--- src/rtl/mux_logic_unit.sv ---
// mux_logic_unit: pipelined WIDTH-bit two-operand logic unit. Every result bit
// is a 4:1 mux over a per-op truth table indexed by {a[i], b[i]}. Results pass
// through a two-entry output buffer whose head register drives y/eq/op_out, so
// there is no combinational path from the operands to the outputs.
//
// Handshake (both sides): a transfer happens on a rising edge where valid and
// ready are both 1. in_ready depends only on buffer occupancy (never on
// out_ready); out_valid means the head register holds an unconsumed result,
// and the head stays stable while out_valid && !out_ready.
module mux_logic_unit #(
    parameter int WIDTH = 8,
    parameter int CNT_W = 16
) (
    input  logic             clk,
    input  logic             rst,
    input  logic             in_valid,
    output logic             in_ready,
    input  logic [WIDTH-1:0] a,
    input  logic [WIDTH-1:0] b,
    input  logic [2:0]       op,
    input  logic             lut_we,
    input  logic [3:0]       lut_data,
    output logic             out_valid,
    input  logic             out_ready,
    output logic [WIDTH-1:0] y,
    output logic             eq,
    output logic [2:0]       op_out,
    output logic [CNT_W-1:0] txn_count
);

    // Occupancy 0..2. Entry 0 is the head (the y/eq/op_out registers
    // themselves); entry 1 is the tail slot behind it.
    logic [1:0]       occ;
    logic [3:0]       lut;
    logic [3:0]       tt;
    logic [WIDTH-1:0] res_y;
    logic             res_eq;
    logic [WIDTH-1:0] tail_y;
    logic             tail_eq;
    logic [2:0]       tail_op;
    logic             push;
    logic             pop;

    assign in_ready  = (occ != 2'd2);
    assign out_valid = (occ != 2'd0);
    assign push      = in_valid && in_ready;
    assign pop       = out_valid && out_ready;

    // Truth table for the incoming op; op 7 reads the LUT register as it was
    // before this edge, so a same-edge lut_we only affects later accepts.
    always_comb begin
        tt = 4'b0000;
        case (op)
            3'd0:    tt = 4'b1000;
            3'd1:    tt = 4'b1110;
            3'd2:    tt = 4'b0110;
            3'd3:    tt = 4'b1001;
            3'd4:    tt = 4'b0111;
            3'd5:    tt = 4'b0001;
            3'd6:    tt = 4'b1100;
            default: tt = lut;
        endcase
    end

    // Per-bit 4:1 mux plus the op-independent equality flag.
    always_comb begin
        res_y = '0;
        for (int i = 0; i < WIDTH; i++) begin
            res_y[i] = tt[{a[i], b[i]}];
        end
        res_eq = ~|(a ^ b);
    end

    // Buffer, LUT and counter state; reset wins over any same-edge accept or
    // LUT load and discards buffered results.
    always_ff @(posedge clk) begin
        if (rst) begin
            occ       <= 2'd0;
            y         <= '0;
            eq        <= 1'b0;
            op_out    <= 3'd0;
            tail_y    <= '0;
            tail_eq   <= 1'b0;
            tail_op   <= 3'd0;
            lut       <= 4'b1001;
            txn_count <= '0;
        end else begin
            if (lut_we) begin
                lut <= lut_data;
            end
            if (push) begin
                txn_count <= txn_count + CNT_W'(1);
            end
            case (occ)
                2'd0: begin
                    if (push) begin
                        y      <= res_y;
                        eq     <= res_eq;
                        op_out <= op;
                        occ    <= 2'd1;
                    end
                end
                2'd1: begin
                    if (push && pop) begin
                        // Head advances straight to the new result.
                        y      <= res_y;
                        eq     <= res_eq;
                        op_out <= op;
                    end else if (push) begin
                        tail_y  <= res_y;
                        tail_eq <= res_eq;
                        tail_op <= op;
                        occ     <= 2'd2;
                    end else if (pop) begin
                        // Empty: head registers keep their last values.
                        occ <= 2'd0;
                    end
                end
                default: begin
                    if (pop) begin
                        y      <= tail_y;
                        eq     <= tail_eq;
                        op_out <= tail_op;
                        occ    <= 2'd1;
                    end
                end
            endcase
        end
    end

endmodule

--- config.mk ---
export PLATFORM = ihp-sg13g2
export DESIGN_NAME = mux_logic_unit
export DESIGN_NICKNAME = d
export VERILOG_FILES = /design/src/rtl/mux_logic_unit.sv
export SDC_FILE = /design/constraint.sdc
export NUM_CORES = 1
export LEC_CHECK = 0
export ABC_AREA = 1
export BUFFER_PORTS_ARGS = -buffer_cell sg13g2_buf_2
export CAP_MARGIN = 20
export CORE_ASPECT_RATIO = 0.7
export CORE_UTILIZATION = 50
export CTS_BUF_LIST = sg13g2_buf_4
export DETAILED_ROUTE_END_ITERATION = 8
export HOLD_SLACK_MARGIN = 0.05
export PLACE_DENSITY = 0.78
export SLEW_MARGIN = 0
export SYNTH_ARGS = -nofsm -noshare
export SYNTH_HDL_FRONTEND = slang
export SYNTH_SLANG_ARGS = --single-unit
--- constraint.sdc ---
create_clock -name clk -period 1.2 [get_ports clk]
set_input_delay 0.18 -clock clk [delete_from_list [all_inputs] [get_ports clk]]
set_output_delay 0.18 -clock clk [all_outputs]
set_load 0.05 [all_outputs]
--- ihp-sg13g2_excerpts/config.mk ---
# From ihp-sg13g2/config.mk (excerpt)
# A value set with ?= is a default, which the design's own settings replace.
export DONT_USE_CELLS += \
sg13g2_lgcp_1 \
sg13g2_sighold \
sg13g2_slgcp_1 \
sg13g2_dfrbp_2
export IO_PLACER_V ?= Metal2
export IO_PLACER_H ?= Metal3
export CORE_MARGIN ?= 17.5
export PLACE_DENSITY ?= 0.65
export MIN_ROUTING_LAYER    ?= Metal2
export MAX_ROUTING_LAYER    ?= Metal5
--- ihp-sg13g2_excerpts/tech.lef ---
# From ihp-sg13g2/lef/sg13g2_tech.lef (excerpt)
LAYER Metal2
  TYPE ROUTING ;
  DIRECTION VERTICAL ;
  PITCH 0.48 ;
  WIDTH 0.20 ;
END Metal2
LAYER Metal3
  TYPE ROUTING ;
  DIRECTION HORIZONTAL ;
  PITCH 0.42 ;
  WIDTH 0.20 ;
END Metal3
LAYER Metal4
  TYPE ROUTING ;
  DIRECTION VERTICAL ;
  PITCH 0.48 ;
  WIDTH 0.20 ;
END Metal4
LAYER Metal5
  TYPE ROUTING ;
  DIRECTION HORIZONTAL ;
  PITCH 0.42 ;
  WIDTH 0.20 ;
END Metal5
# From ihp-sg13g2/lef/sg13g2_stdcell.lef (excerpt)
SITE CoreSite
  CLASS CORE ;
  SIZE 0.48 BY 3.78 ;
END CoreSite
--- ihp-sg13g2_excerpts/setRC.tcl ---
# From ihp-sg13g2/setRC.tcl (excerpt)
# kohm/um and pF/um, for estimates until the routed wires are extracted.
set_layer_rc -layer Metal2 -resistance 2.53519E-03 -capacitance 1.69121E-04
set_layer_rc -layer Metal3 -resistance 1.54329E-03 -capacitance 1.82832E-04
set_layer_rc -layer Metal4 -resistance 6.31424E-04 -capacitance 1.66454E-04
set_layer_rc -layer Metal5 -resistance 6.84051E-04 -capacitance 8.57431E-05
set_wire_rc -signal -resistance 2.07259E-03 -capacitance 1.73072E-04
set_wire_rc -clock -resistance 2.48603E-03 -capacitance 1.44812E-04
--- ihp-sg13g2_excerpts/cells.lib ---
/* Excerpt of the cell library that the flow read, with its values unchanged. It holds, for a
   selection of cell families, the type with the most total area after synthesis (run 1). It also
   covers part of the worst setup path after synthesis (run 1). Delay tables are given for some arcs
   of that path. Further tables are examples, with their first few index points only. Other cells,
   attributes and tables are omitted. */
/* ihp-sg13g2/lib/sg13g2_stdcell_typ_1p20V_25C.lib */
library (sg13g2_stdcell_typ_1p20V_25C) {
  delay_model : table_lookup;
  capacitive_load_unit (1,pf);
  leakage_power_unit : "1pW";
  time_unit : "1ns";
  voltage_unit : "1V";
  nom_temperature : 25;
  nom_voltage : 1.2;
  operating_conditions (sg13g2_stdcell_typ_1p20V_25C) {
    process : 1;
    temperature : 25;
    voltage : 1.2;
  }
  lu_table_template (TIMING_DELAY_7x7ds1) {
    variable_1 : input_net_transition;
    variable_2 : total_output_net_capacitance;
  }
  power_lut_template (passive_POWER_7x1ds1) {
    variable_1 : input_transition_time;
  }
  cell (sg13g2_a21oi_1) {
    area : 9.072;
    cell_leakage_power : 114.477;
    pin (Y) {
      direction : "output";
      function : "!((A1*A2)+B1)";
    }
    pin (A1) {
      direction : "input";
      capacitance : 0.00301392;
      rise_capacitance : 0.00298592;
      fall_capacitance : 0.00304192;
    }
    pin (A2) {
      direction : "input";
      capacitance : 0.00304949;
      rise_capacitance : 0.00309582;
      fall_capacitance : 0.00300316;
    }
    pin (B1) {
      direction : "input";
      capacitance : 0.00287829;
      rise_capacitance : 0.0029488;
      fall_capacitance : 0.00280779;
    }
  }
  cell (sg13g2_dfrbpq_1) {
    area : 48.9888;
    cell_leakage_power : 510.516;
    pin (Q) {
      direction : "output";
      function : "IQ";
      timing () {
        related_pin : "CLK";
        timing_sense : non_unate;
        timing_type : rising_edge;
        cell_rise (TIMING_DELAY_7x7ds1) {
          index_1 ("0.0186, 0.0966, 0.174, 0.3294, 0.6408, 1.263, 2.5074");
          index_2 ("0.001, 0.0234, 0.039, 0.0648, 0.108, 0.18, 0.3");
          values ( \
            "0.156312, 0.221556, 0.264872, 0.336742, 0.456284, 0.655461, 0.98727", \
            "0.193883, 0.259702, 0.303134, 0.374646, 0.494267, 0.693571, 1.02603", \
            "0.219552, 0.28525, 0.328671, 0.400172, 0.519756, 0.718981, 1.05283", \
            "0.258003, 0.323679, 0.367198, 0.438686, 0.558207, 0.75734, 1.0894", \
            "0.313349, 0.378983, 0.422406, 0.494019, 0.613563, 0.812697, 1.14462", \
            "0.389671, 0.455303, 0.498808, 0.570266, 0.689911, 0.889149, 1.22102", \
            "0.492522, 0.55849, 0.601935, 0.673454, 0.793027, 0.992345, 1.32417" \
          );
        }
      }
    }
    pin (CLK) {
      direction : "input";
      capacitance : 0.00276968;
      rise_capacitance : 0.00296935;
      fall_capacitance : 0.00253673;
      internal_power () {
        rise_power (passive_POWER_7x1ds1) {
          index_1 ("0.0186, 0.0966");
          values ( \
            "0.0110468, 0.0106605" \
          );
        }
      }
    }
    pin (D) {
      direction : "input";
      capacitance : 0.00141962;
      rise_capacitance : 0.00140953;
      fall_capacitance : 0.00142972;
    }
    pin (RESET_B) {
      direction : "input";
      capacitance : 0.00508666;
      rise_capacitance : 0.00509659;
      fall_capacitance : 0.00507838;
    }
    ff (IQ,IQN) {
      clear : "RESET_B'";
      clocked_on : "CLK";
      next_state : "D";
    }
  }
  cell (sg13g2_inv_1) {
    area : 5.4432;
    cell_leakage_power : 63.0032;
    pin (Y) {
      direction : "output";
      function : "!(A)";
    }
    pin (A) {
      direction : "input";
      capacitance : 0.00286745;
      rise_capacitance : 0.0029192;
      fall_capacitance : 0.00281571;
    }
  }
  cell (sg13g2_nor3_2) {
    area : 16.3296;
    pin (Y) {
      direction : "output";
      function : "!(A+B+C)";
      timing () {
        related_pin : "C";
        timing_sense : negative_unate;
        timing_type : combinational;
        cell_rise (TIMING_DELAY_7x7ds1) {
          index_1 ("0.0186, 0.0966, 0.174, 0.3294, 0.6408, 1.263, 2.5074");
          index_2 ("0.001, 0.0468, 0.078, 0.1296, 0.216, 0.36, 0.6");
          values ( \
            "0.0462979, 0.253526, 0.390759, 0.617562, 0.997037, 1.62928, 2.68308", \
            "0.0695274, 0.282839, 0.420789, 0.648393, 1.02916, 1.66096, 2.71514", \
            "0.0837911, 0.313448, 0.451341, 0.678827, 1.05892, 1.69223, 2.74592", \
            "0.103388, 0.372808, 0.514885, 0.74282, 1.1224, 1.75539, 2.80949", \
            "0.131708, 0.469908, 0.631673, 0.872589, 1.25616, 1.88833, 2.94145", \
            "0.171893, 0.606864, 0.806901, 1.08925, 1.50625, 2.1514, 3.20189", \
            "0.229713, 0.794729, 1.05377, 1.40776, 1.91268, 2.63493, 3.73142" \
          );
        }
      }
    }
    pin (A) {
      direction : "input";
      capacitance : 0.00575969;
      rise_capacitance : 0.00569391;
      fall_capacitance : 0.00582547;
    }
    pin (B) {
      direction : "input";
      capacitance : 0.0057518;
      rise_capacitance : 0.00575015;
      fall_capacitance : 0.00575344;
    }
    pin (C) {
      direction : "input";
      capacitance : 0.00557185;
      rise_capacitance : 0.00574315;
      fall_capacitance : 0.00540054;
    }
  }
  cell (sg13g2_o21ai_1) {
    area : 9.072;
    cell_leakage_power : 126.64;
    pin (Y) {
      direction : "output";
      function : "!((A1+A2)*B1)";
    }
    pin (A1) {
      direction : "input";
      capacitance : 0.00337155;
      rise_capacitance : 0.00346418;
      fall_capacitance : 0.00327892;
    }
    pin (A2) {
      direction : "input";
      capacitance : 0.0033406;
      rise_capacitance : 0.00352754;
      fall_capacitance : 0.00315366;
    }
    pin (B1) {
      direction : "input";
      capacitance : 0.00320963;
      rise_capacitance : 0.00329962;
      fall_capacitance : 0.00311964;
    }
  }
}
Word level (Yosys, flattened, before mapping)
Cells that the tools add are included.
{"block": "totals", "inputBits": 28, "regBits": 46, "output_inout_bits": 30, "word_cells": 79}
{"block": "classes", "eq_ne": 12, "n_lt_le_gt_ge": 8, "add_sub_neg": 1, "n_mux": 35, "bitwise": 2, "n_reduce_logical": 12}
{"operator": "$pmux W4 S7", "count": 1}
{"operator": "$lt A2 B3 Y1 const B", "count": 8}
{"operator": "$mux W8", "count": 3}
{"operator": "$add A16 B1 Y16 const B", "count": 1}
{"operator": "$bmux W1 S2", "count": 8}
{"operator": "$pmux W8 S2", "count": 1}
{"operator": "$mux W1", "count": 11}
{"operator": "$mux W2", "count": 5}
{"operator": "$eq A3 B3 Y1 const B", "count": 3}
{"operator": "$mux W3", "count": 3}
{"operator": "$ne A2 B2 Y1 const B", "count": 4}
{"operator": "$reduce_or A8 Y1", "count": 1}
{"operator": "$xor A8 B8 Y8", "count": 1}
{"operator": "$eq A3 B2 Y1 const B", "count": 2}
{"operator": "$pmux W3 S2", "count": 1}
{"operator": "$reduce_and A3 Y1", "count": 2}
{"operator": "$pmux W2 S2", "count": 1}
{"operator": "$reduce_and A4 Y1", "count": 1}
{"operator": "$eq A3 B1 Y1 const B", "count": 1}
{"operator": "$logic_and A1 B1 Y1", "count": 3}
{"operator": "$logic_not A3 Y1", "count": 1}
{"operator": "$ne A3 B3 Y1 const B", "count": 1}
{"operator": "$reduce_bool A3 Y1", "count": 1}
{"operator": "$eq A2 B1 Y1 const B", "count": 1}
{"operator": "5 further kinds", "count": 5}

Depth between registers and ports, before layout
Gate-level depths: netlist (run 1).
{"block": "depth", "ltp_word": 6, "mapped_depth": 11, "ltp_nobuf": 11}

Least setup slack after synthesis (run 1)
Ideal clock, no wire load.
{"block": "synth_path", "path_type": "reg2reg", "start": "reg txn_count[0]", "end": "reg txn_count[14]", "t_arrival_ns": 1.372, "path_buffers": 0, "path_stages_with_launch": 10, "synth_period_minus_slack_ns": 1.493, "setup_time_ns": 0.120, "t_required_ns": 1.080, "path_slack_ns": -0.293, "cell_sequence": "dfrbpq_1 nand2_2 nor3_2 nand4_1 nor3_2 nand4_1 nor3_2 and2_1 nor2_1 nor2_2"}
{"block": "synth_between", "elab_chain_len": 1}
{"element": "start: declaration", "line_no": "28", "text": "output logic [CNT_W-1:0] txn_count"}
{"element": "start signal: assignment", "line_no": "92", "text": "txn_count <= txn_count + CNT_W'(1);"}
{"element": "$add A16 B1 Y16", "line_no": "92"}
Every way passes these cells.
A chain may end at the register's enable or synchronous reset.

Final worst setup path (run 1)
{"block": "layout_path", "start": "reg txn_count[1]", "end": "reg txn_count[14]"}
The elaborated chain is that of the path after synthesis.

The excerpt's cells in the synthesized netlist (run 1)
{"lib_cell": "dfrbpq_1", "count": 46, "area_um2": 2253.5}
{"lib_cell": "a21oi_1", "count": 51, "area_um2": 462.7}
{"lib_cell": "o21ai_1", "count": 45, "area_um2": 408.2}
{"lib_cell": "inv_1", "count": 56, "area_um2": 304.8}
{"lib_cell": "nor3_2", "count": 3, "area_um2": 49.0}
{"lib_cell": "types not in the excerpt (19)", "count": 131, "area_um2": 1103.1}
{"lib_cell": "all cells", "count": 332, "area_um2": 4581.3}

Slew, load and delay along the worst setup path after synthesis (run 1)
Ideal clock, no wire load.
{"block": "synth_path_start", "path_type": "reg2reg", "launch_clk_at_ns": 0.0000}
{"lib_cell": "dfrbpq_1", "arc": "CLK->Q", "edges": "rise->rise", "in_slew_ns": 0.0000, "load_pF": 0.0610, "arc_delay_ns": 0.3171, "t_out_ns": 0.3171}
{"lib_cell": "nand2_2", "arc": "A->Y", "edges": "rise->fall", "in_slew_ns": 0.2538, "load_pF": 0.0115, "arc_delay_ns": 0.1067, "t_out_ns": 0.4238}
{"lib_cell": "nor3_2", "arc": "C->Y", "edges": "fall->rise", "in_slew_ns": 0.0825, "load_pF": 0.0058, "arc_delay_ns": 0.0877, "t_out_ns": 0.5115}
{"lib_cell": "nand4_1", "arc": "A->Y", "edges": "rise->fall", "in_slew_ns": 0.0824, "load_pF": 0.0111, "arc_delay_ns": 0.1616, "t_out_ns": 0.6731}
{"lib_cell": "nor3_2", "arc": "C->Y", "edges": "fall->rise", "in_slew_ns": 0.1771, "load_pF": 0.0118, "arc_delay_ns": 0.1387, "t_out_ns": 0.8118}
{"lib_cell": "nand4_1", "arc": "A->Y", "edges": "rise->fall", "in_slew_ns": 0.1304, "load_pF": 0.0111, "arc_delay_ns": 0.1779, "t_out_ns": 0.9897}
{"lib_cell": "nor3_2", "arc": "C->Y", "edges": "fall->rise", "in_slew_ns": 0.1788, "load_pF": 0.0172, "arc_delay_ns": 0.1658, "t_out_ns": 1.1555}
{"lib_cell": "and2_1", "arc": "A->X", "edges": "rise->rise", "in_slew_ns": 0.1607, "load_pF": 0.0060, "arc_delay_ns": 0.1316, "t_out_ns": 1.2871}
{"lib_cell": "nor2_1", "arc": "B->Y", "edges": "rise->fall", "in_slew_ns": 0.0432, "load_pF": 0.0055, "arc_delay_ns": 0.0405, "t_out_ns": 1.3277}
{"lib_cell": "nor2_2", "arc": "B->Y", "edges": "fall->rise", "in_slew_ns": 0.0654, "load_pF": 0.0014, "arc_delay_ns": 0.0448, "t_out_ns": 1.3724}
{"block": "synth_path_end", "t_arrival_ns": 1.3724, "t_required_ns": 1.0799, "path_slack_ns": -0.2925}

==> impl_metrics.py, run 1 <==
metrics = {
    "power": {
        "irDropWorstVdd_v": 0.00962,
        "swShare": 0.203,
        "power.share.clock": 0.196,
        "power_frac_seq": 0.669,
        "power.density_nw_per_um2": 537,
        "p_sw_mw": 0.660,
        "combPwrFrac": 0.136,
        "leakage_nw": 185,
        "internal-power_mw": 2.59,
    },
    "flow_run": {
        "drv_cap": 0,
    },
    "cells_and_area": {
        "fill_cells": 450,
        "n_antenna_cell": 0,
        "regArea_um2": 2260,
        "fin_area_um2": 6050,
        "multi_input_area_um2": 1980,
        "final_cell_mix": "67 x buf_2, 59 x inv_1, 51 x a21oi_1, 49 x buf_1, 46 x tiehi",
        "final_core_util": 0.703,
        "final_common_cell": "buf_2",
        "syn_to_final_growth_pct": 32.0,
        "finalNonFillerCells": 501,
        "drive_gt1_frac": 0.208,
        "final_nets": 524,
    },
    "placement": {
        "dpl.hpwl_um": 7560,
        "io_buffer_count": 57,
        "pre_cts_slack_ns": -0.153,
        "gp_congestion": 0.524,
        "place_area_um2": 5730,
        "dp.cells": 474,
    },
    "sta": {
        "rsz0062_at_grt": "yes",
        "setup_viol": 9,
        "fin_crit_ns": 1.42,
        "setup_tns_ns": -1.18,
        "fmax_mhz": 703,
        "finalMaxSlewViolations": 0,
        "period_share": 1.18,
        "worst_clock_skew_ns": 0.00809,
        "worstMarginPinSlew_ns": 0.258,
        "setup_ws_ns": -0.222,
        "relSlewSlack": 0.897,
        "drv_fanout": 0,
        "finalHoldViolCount": 0,
    },
    "clocking": {
        "cts.sinks": 46,
        "cts_made_buffers": 9,
        "h-tree-depth": 3,
        "clk_latency_ns": 0.23,
        "clkTransAtPathRegs_ns": 0.05,
        "hold_buffers": 0,
        "cts-root-buf": "buf_4",
        "cts_tree": "done",
        "cts.path.max_buffers": 2,
    },
    "global_routing": {
        "grt_pass1_vias": 2687,
        "use_metal4": 0.00445,
        "top_usage_layer": "Metal2",
        "metal2_usage": 0.182,
        "grtUsageTotal": 0.0785,
        "antenna_found_initial": 0,
        "grt_max_degree": 9,
        "gr-total-overflow": 0,
        "grt_use_metal3": 0.134,
        "grt_pass1_wl_um": 15200,
    },
    "synthesis": {
        "ys_seq_area_frac": 0.492,
        "syn_inst": 332,
        "synth_area_leaders": "dfrbpq_1 49%, a21oi_1 10%, o21ai_1 8.9%",
        "yosys_warnings": 1,
        "yosys.area.top_type_share": 0.492,
        "ys_types": 24,
        "netlist_area_um2": 4580,
        "ys_seq_elements": 46,
        "avgSynthCellArea_um2": 13.8,
        "yosysTopAreaCell": "dfrbpq_1",
    },
    "die": {
        "coreArea_um2": 8600,
        "tap_cells": 0,
        "die_h_um": 115,
        "num_rows": 20,
        "die_area_um2": 17200,
        "initial_core_util": 0.533,
        "io_pins": 58,
        "dieWidth_um": 149,
    },
    "hold_path": {
        "hold_path_class": "in2reg",
    },
    "status": {
        "status": "finished, violations left",
        "violations": "negative setup slack",
    },
    "worst_setup_path": {
        "critPathSlowestCell": "dfrbpq_2",
        "critical_path_arrival_ns": 1.54,
        "endpoint_kind": "flop",
        "critPathRequiredTime_ns": 1.32,
        "cp_max_fo": 5,
        "cpMostUsedCell": "nor3_2",
        "start_kind": "flop",
        "crit_type": "reg2reg",
        "cpPeakStageDelay_ns": 0.20,
        "worstPathCellList": "nand2_2, nor3_2, nand4_1, nor3_2, nand4_1, nor3_2, buf_2, and2_1, nor2_1, nor2_2",
    },
    "route": {
        "drc_errors": 0,
        "firstDrtPassIters": 4,
        "wl_per_cell_um": 19.2,
        "route.vias.total": 2571,
        "drt_iter0_markers": 168,
        "drt-total-wl_um": 9620,
        "postRouteAntennaNets": 0,
        "vias_per_cell": 5.13,
    },
}
stage by stage:
step	total power, mW	hold slack (ns)
final	3.25	0.118
after global routing	3.38	0.0926
after CTS	3.26	0.105
after detailed placement	2.63	0.280
after global placement	2.62	0.277
after floorplan	2.46	0.252
sequential cells by signal, summed over array words and instances, names as in the netlist:
register / flops
eq: 1
lut: 4
occ: 2
op_out: 3
tail_eq: 1
tail_op: 3
tail_y: 8
txn_count: 16
y: 8
power groups by stage:
| stage | Clock, mW | Combinational (mW) | Sequential, mW |
|---|---|---|---|
| 2_1_floorplan | 0 | 0.193 | 2.27 |
| 3_3_place_gp | 0 | 0.419 | 2.20 |
| 3_5_place_dp | 0 | 0.429 | 2.20 |
| 4_1_cts | 0.653 | 0.431 | 2.17 |
| 5_1_grt | 0.715 | 0.491 | 2.18 |
| 6_report | 0.636 | 0.441 | 2.17 |
critical path, delay by kind of cell, from the launching register on:
| kind | cells | cell delay [ns] |
|---|---|---|
| buffers and inverters | 1 | 0.13 |
| flip-flops | 1 | 0.20 |
| AND/OR/NAND/NOR | 9 | 0.99 |
synthesized netlist by cell type:
cell and instances:
nor3_2 3, a22oi_1 2, nor2b_1 5, dfrbpq_1 46, nand2_2 2, nand3_1 7
inv_2 2, a21oi_1 51, a21oi_2 1, buf_1 9, nor3_1 21, and2_1 3
nand4_1 2, xor2_1 3, nand2b_2 1, nor2_2 1, a221oi_1 1, o21ai_1 45
xnor2_1 2, tiehi 1, nand2_1 39, nor2_1 27, inv_1 56, nand2b_1 2
kinds of logic (layout without fill, tap and decap cells):
| kind of cell | count (synthesis) | in the layout | synth area share |
|---|---|---|---|
| compound gates | 100 | 100 | 0.201 |
| xor+xnor | 5 | 5 | 0.0158 |
| buf+inv | 67 | 191 | 0.0840 |
| flops | 46 | 46 | 0.492 |
| other cells | 1 | 46 | 0.00158 |
| simple gates | 113 | 113 | 0.206 |
timing repair:
item	CTS	global route
setup endpoints to repair	7	24
resized for setup	8	12
pin swaps	3	8
setup buffers	3	9
worst paths after layout:
path	end	start	slack, ns	cells after the start
hold / removal	lut[1]$_SDFFE_PP0P_	lut_data[1]	0.12	3
setup / recovery	txn_count[14]$_SDFFE_PP0P_	txn_count[1]$_SDFFE_PP0P_	-0.22	10
hold reg to reg	tail_op[2]$_SDFFE_PP0P_	tail_op[2]$_SDFFE_PP0P_	0.29	2
setup reg to reg	txn_count[14]$_SDFFE_PP0P_	txn_count[1]$_SDFFE_PP0P_	-0.22	10
layout make-up:
class / instances / area share
Clock buffer: 9 / 0.0216
Sequential cell: 46 / 0.374
Timing Repair Buffer: 117 / 0.162
Tie cell: 46 / 0.0552
Multi-Input combinational cell: 218 / 0.327
Inverter: 58 / 0.0540
Clock inverter: 7 / 0.00630
metal layers:
layer   wire [µm]  up-vias
Metal1          -     1408
Metal3       4460       63
Metal4        325        0
Metal5          0        -
Metal2       4830     1100
(Power assumes the default switching activity.)
==> run 2, diff against run 1 <==
- HOLD_SLACK_MARGIN: 0.05 -> 0.12
==> impl_metrics.py, run 2 (synthesis gave the netlist of run 1 again) <==
metrics = {
    "global_routing": {
        "grt_max_degree": 9,
        "antenna_found_initial": 0,
        "grt_pass1_vias": 2690,
        "gr-total-overflow": 0,
        "grt_pass1_wl_um": 15200,
        "grtUsageTotal": 0.0787,
    },
    "sta": {
        "drv_fanout": 0,
        "fin_crit_ns": 1.42,
        "setup_viol": 9,
        "worstMarginPinSlew_ns": 0.267,
        "setup_ws_ns": -0.222,
        "worst_clock_skew_ns": 0.00809,
        "rsz0062_at_grt": "yes",
        "period_share": 1.18,
        "finalHoldViolCount": 0,
        "relSlewSlack": 0.893,
        "fmax_mhz": 703,
        "finalMaxSlewViolations": 0,
    },
    "hold_path": {
        "hold_path_class": "in2reg",
    },
    "placement": {
        "place_area_um2": 5730,
        "dpl.hpwl_um": 7560,
        "pre_cts_slack_ns": -0.153,
        "gp_congestion": 0.524,
        "io_buffer_count": 57,
    },
    "die": {
        "die_h_um": 115,
        "coreArea_um2": 8600,
        "dieWidth_um": 149,
        "io_pins": 58,
        "num_rows": 20,
        "tap_cells": 0,
        "initial_core_util": 0.533,
        "die_area_um2": 17200,
    },
    "route": {
        "wl_per_cell_um": 19.1,
        "drc_errors": 0,
        "postRouteAntennaNets": 0,
        "firstDrtPassIters": 4,
        "route.vias.total": 2562,
        "drt_iter0_markers": 159,
        "vias_per_cell": 5.08,
        "drt-total-wl_um": 9630,
    },
    "status": {
        "violations": "negative setup slack",
        "status": "finished, violations left",
    },
    "clocking": {
        "clkTransAtPathRegs_ns": 0.05,
        "cts.path.max_buffers": 2,
        "cts_tree": "done",
        "cts-root-buf": "buf_4",
        "cts.sinks": 46,
        "cts_made_buffers": 9,
        "clk_latency_ns": 0.23,
        "h-tree-depth": 3,
    },
    "cells_and_area": {
        "largest_registers": "txn_count: 16 flops, tail_y: 8 flops, y: 8 flops",
        "n_antenna_cell": 0,
        "largest_register_ffs": 16,
        "fin_area_um2": 6100,
        "final_common_cell": "buf_2",
        "largest_register": "txn_count",
        "fill_cells": 448,
        "syn_to_final_growth_pct": 33.1,
        "drive_gt1_frac": 0.206,
        "final_cell_mix": "67 x buf_2, 59 x inv_1, 51 x a21oi_1, 49 x buf_1, 46 x tiehi",
        "final_nets": 527,
    },
    "worst_setup_path": {
        "crit_type": "reg2reg",
        "endpoint_kind": "flop",
        "worstPathCellList": "nand2_2, nor3_2, nand4_1, nor3_2, nand4_1, nor3_2, buf_2, and2_1, nor2_1, nor2_2",
        "critPathRequiredTime_ns": 1.32,
        "path_buf_inv": 1,
        "critPathSlowestCell": "dfrbpq_2",
        "crit_family": "simple AND/OR/NAND/NOR gates",
        "start_kind": "flop",
        "cp_max_fo": 5,
        "critical_path_arrival_ns": 1.54,
        "cpMostUsedCell": "nor3_2",
        "cpPeakStageDelay_ns": 0.20,
    },
    "power": {
        "leakage_nw": 183,
        "power.density_nw_per_um2": 534,
        "irDropWorstVdd_v": 0.00962,
    },
    "flow_run": {
        "drv_cap": 0,
    },
}
-- run 2: cell count changes in the layout (fill, tap and decap cells not counted) --
cell	delta
dlygate4sd3_1	+3
-- run 2: area by class of cell --
| cell class | count | area [µm²] | area share |
|---|---|---|---|
| flip-flops and latches | 46 | 2260 | 0.371 |
| multi-input cells | 218 | 1980 | 0.325 |
| repair buffers | 120 | 1030 | 0.168 |
| tie cells | 46 | 334 | 0.0548 |
| inverters | 58 | 327 | 0.0536 |
| clock buffers | 9 | 131 | 0.0214 |
| clock inverters | 7 | 38.1 | 0.00625 |
-- run 2: repair_timing --
item                                   in CTS  in global routing
pin swaps                                   3                  8
setup endpoints to repair                   7                 24
hold buffers                                1                  2
gates resized for setup                     8                 12
endpoints found under the hold margin       1                  2
setup buffers                               3                  9
-- run 2: path summary, 6_finish.rpt --
check                            startpoint                    endpoint  slack [ns]  depth (start not counted)
hold reg to reg     tail_op[2]$_SDFFE_PP0P_     tail_op[2]$_SDFFE_PP0P_        0.29                          2
setup / recovery  txn_count[1]$_SDFFE_PP0P_  txn_count[14]$_SDFFE_PP0P_       -0.22                         10
hold / removal                       lut_we         lut[0]$_SDFFE_PP1P_        0.15                          2
setup reg to reg  txn_count[1]$_SDFFE_PP0P_  txn_count[14]$_SDFFE_PP0P_       -0.22                         10
-- run 2: through the flow --
stage / cells / power [mW] / util / hold slack [ns] / TNS [ns]
2_1_floorplan: 377 / 2.46 / - / 0.252 / -0.613
3_3_place_gp: 474 / 2.62 / 0.666 / 0.277 / -0.223
3_5_place_dp: 474 / 2.63 / 0.666 / 0.280 / -0.776
4_1_cts: 494 / 3.26 / 0.694 / 0.121 / -0.587
5_1_grt: 504 / 3.39 / 0.709 / 0.120 / -2.38
6_report: 504 / 3.26 / 0.709 / 0.150 / -1.18
-- run 2: worst reg2reg max path, stage by stage, from the launching register on --
cell	delay, ns
dfrbpq_2	0.20
nand2_2	0.06
nor3_2	0.09
nand4_1	0.19
nor3_2	0.15
nand4_1	0.19
nor3_2	0.10
buf_2	0.13
and2_1	0.12
nor2_1	0.05
nor2_2	0.04
-- run 2: per-layer routing --
layer / track usage / wire [µm] / part of all wire / vias up
Metal4: 0.00445 / 297 / 0.031 / 0
Metal5: 0 / 0 / 0 / -
Metal3: 0.134 / 4450 / 0.46 / 55
Metal2: 0.183 / 4880 / 0.51 / 1094
Metal1: - / - / - / 1413
-- run 2: report_power, final --
| group | internal [mW] | switching, mW |
|---|---|---|
| combinational | 0.152 | 0.294 |
| sequential | 2.15 | 0.0242 |
| clock | 0.294 | 0.343 |
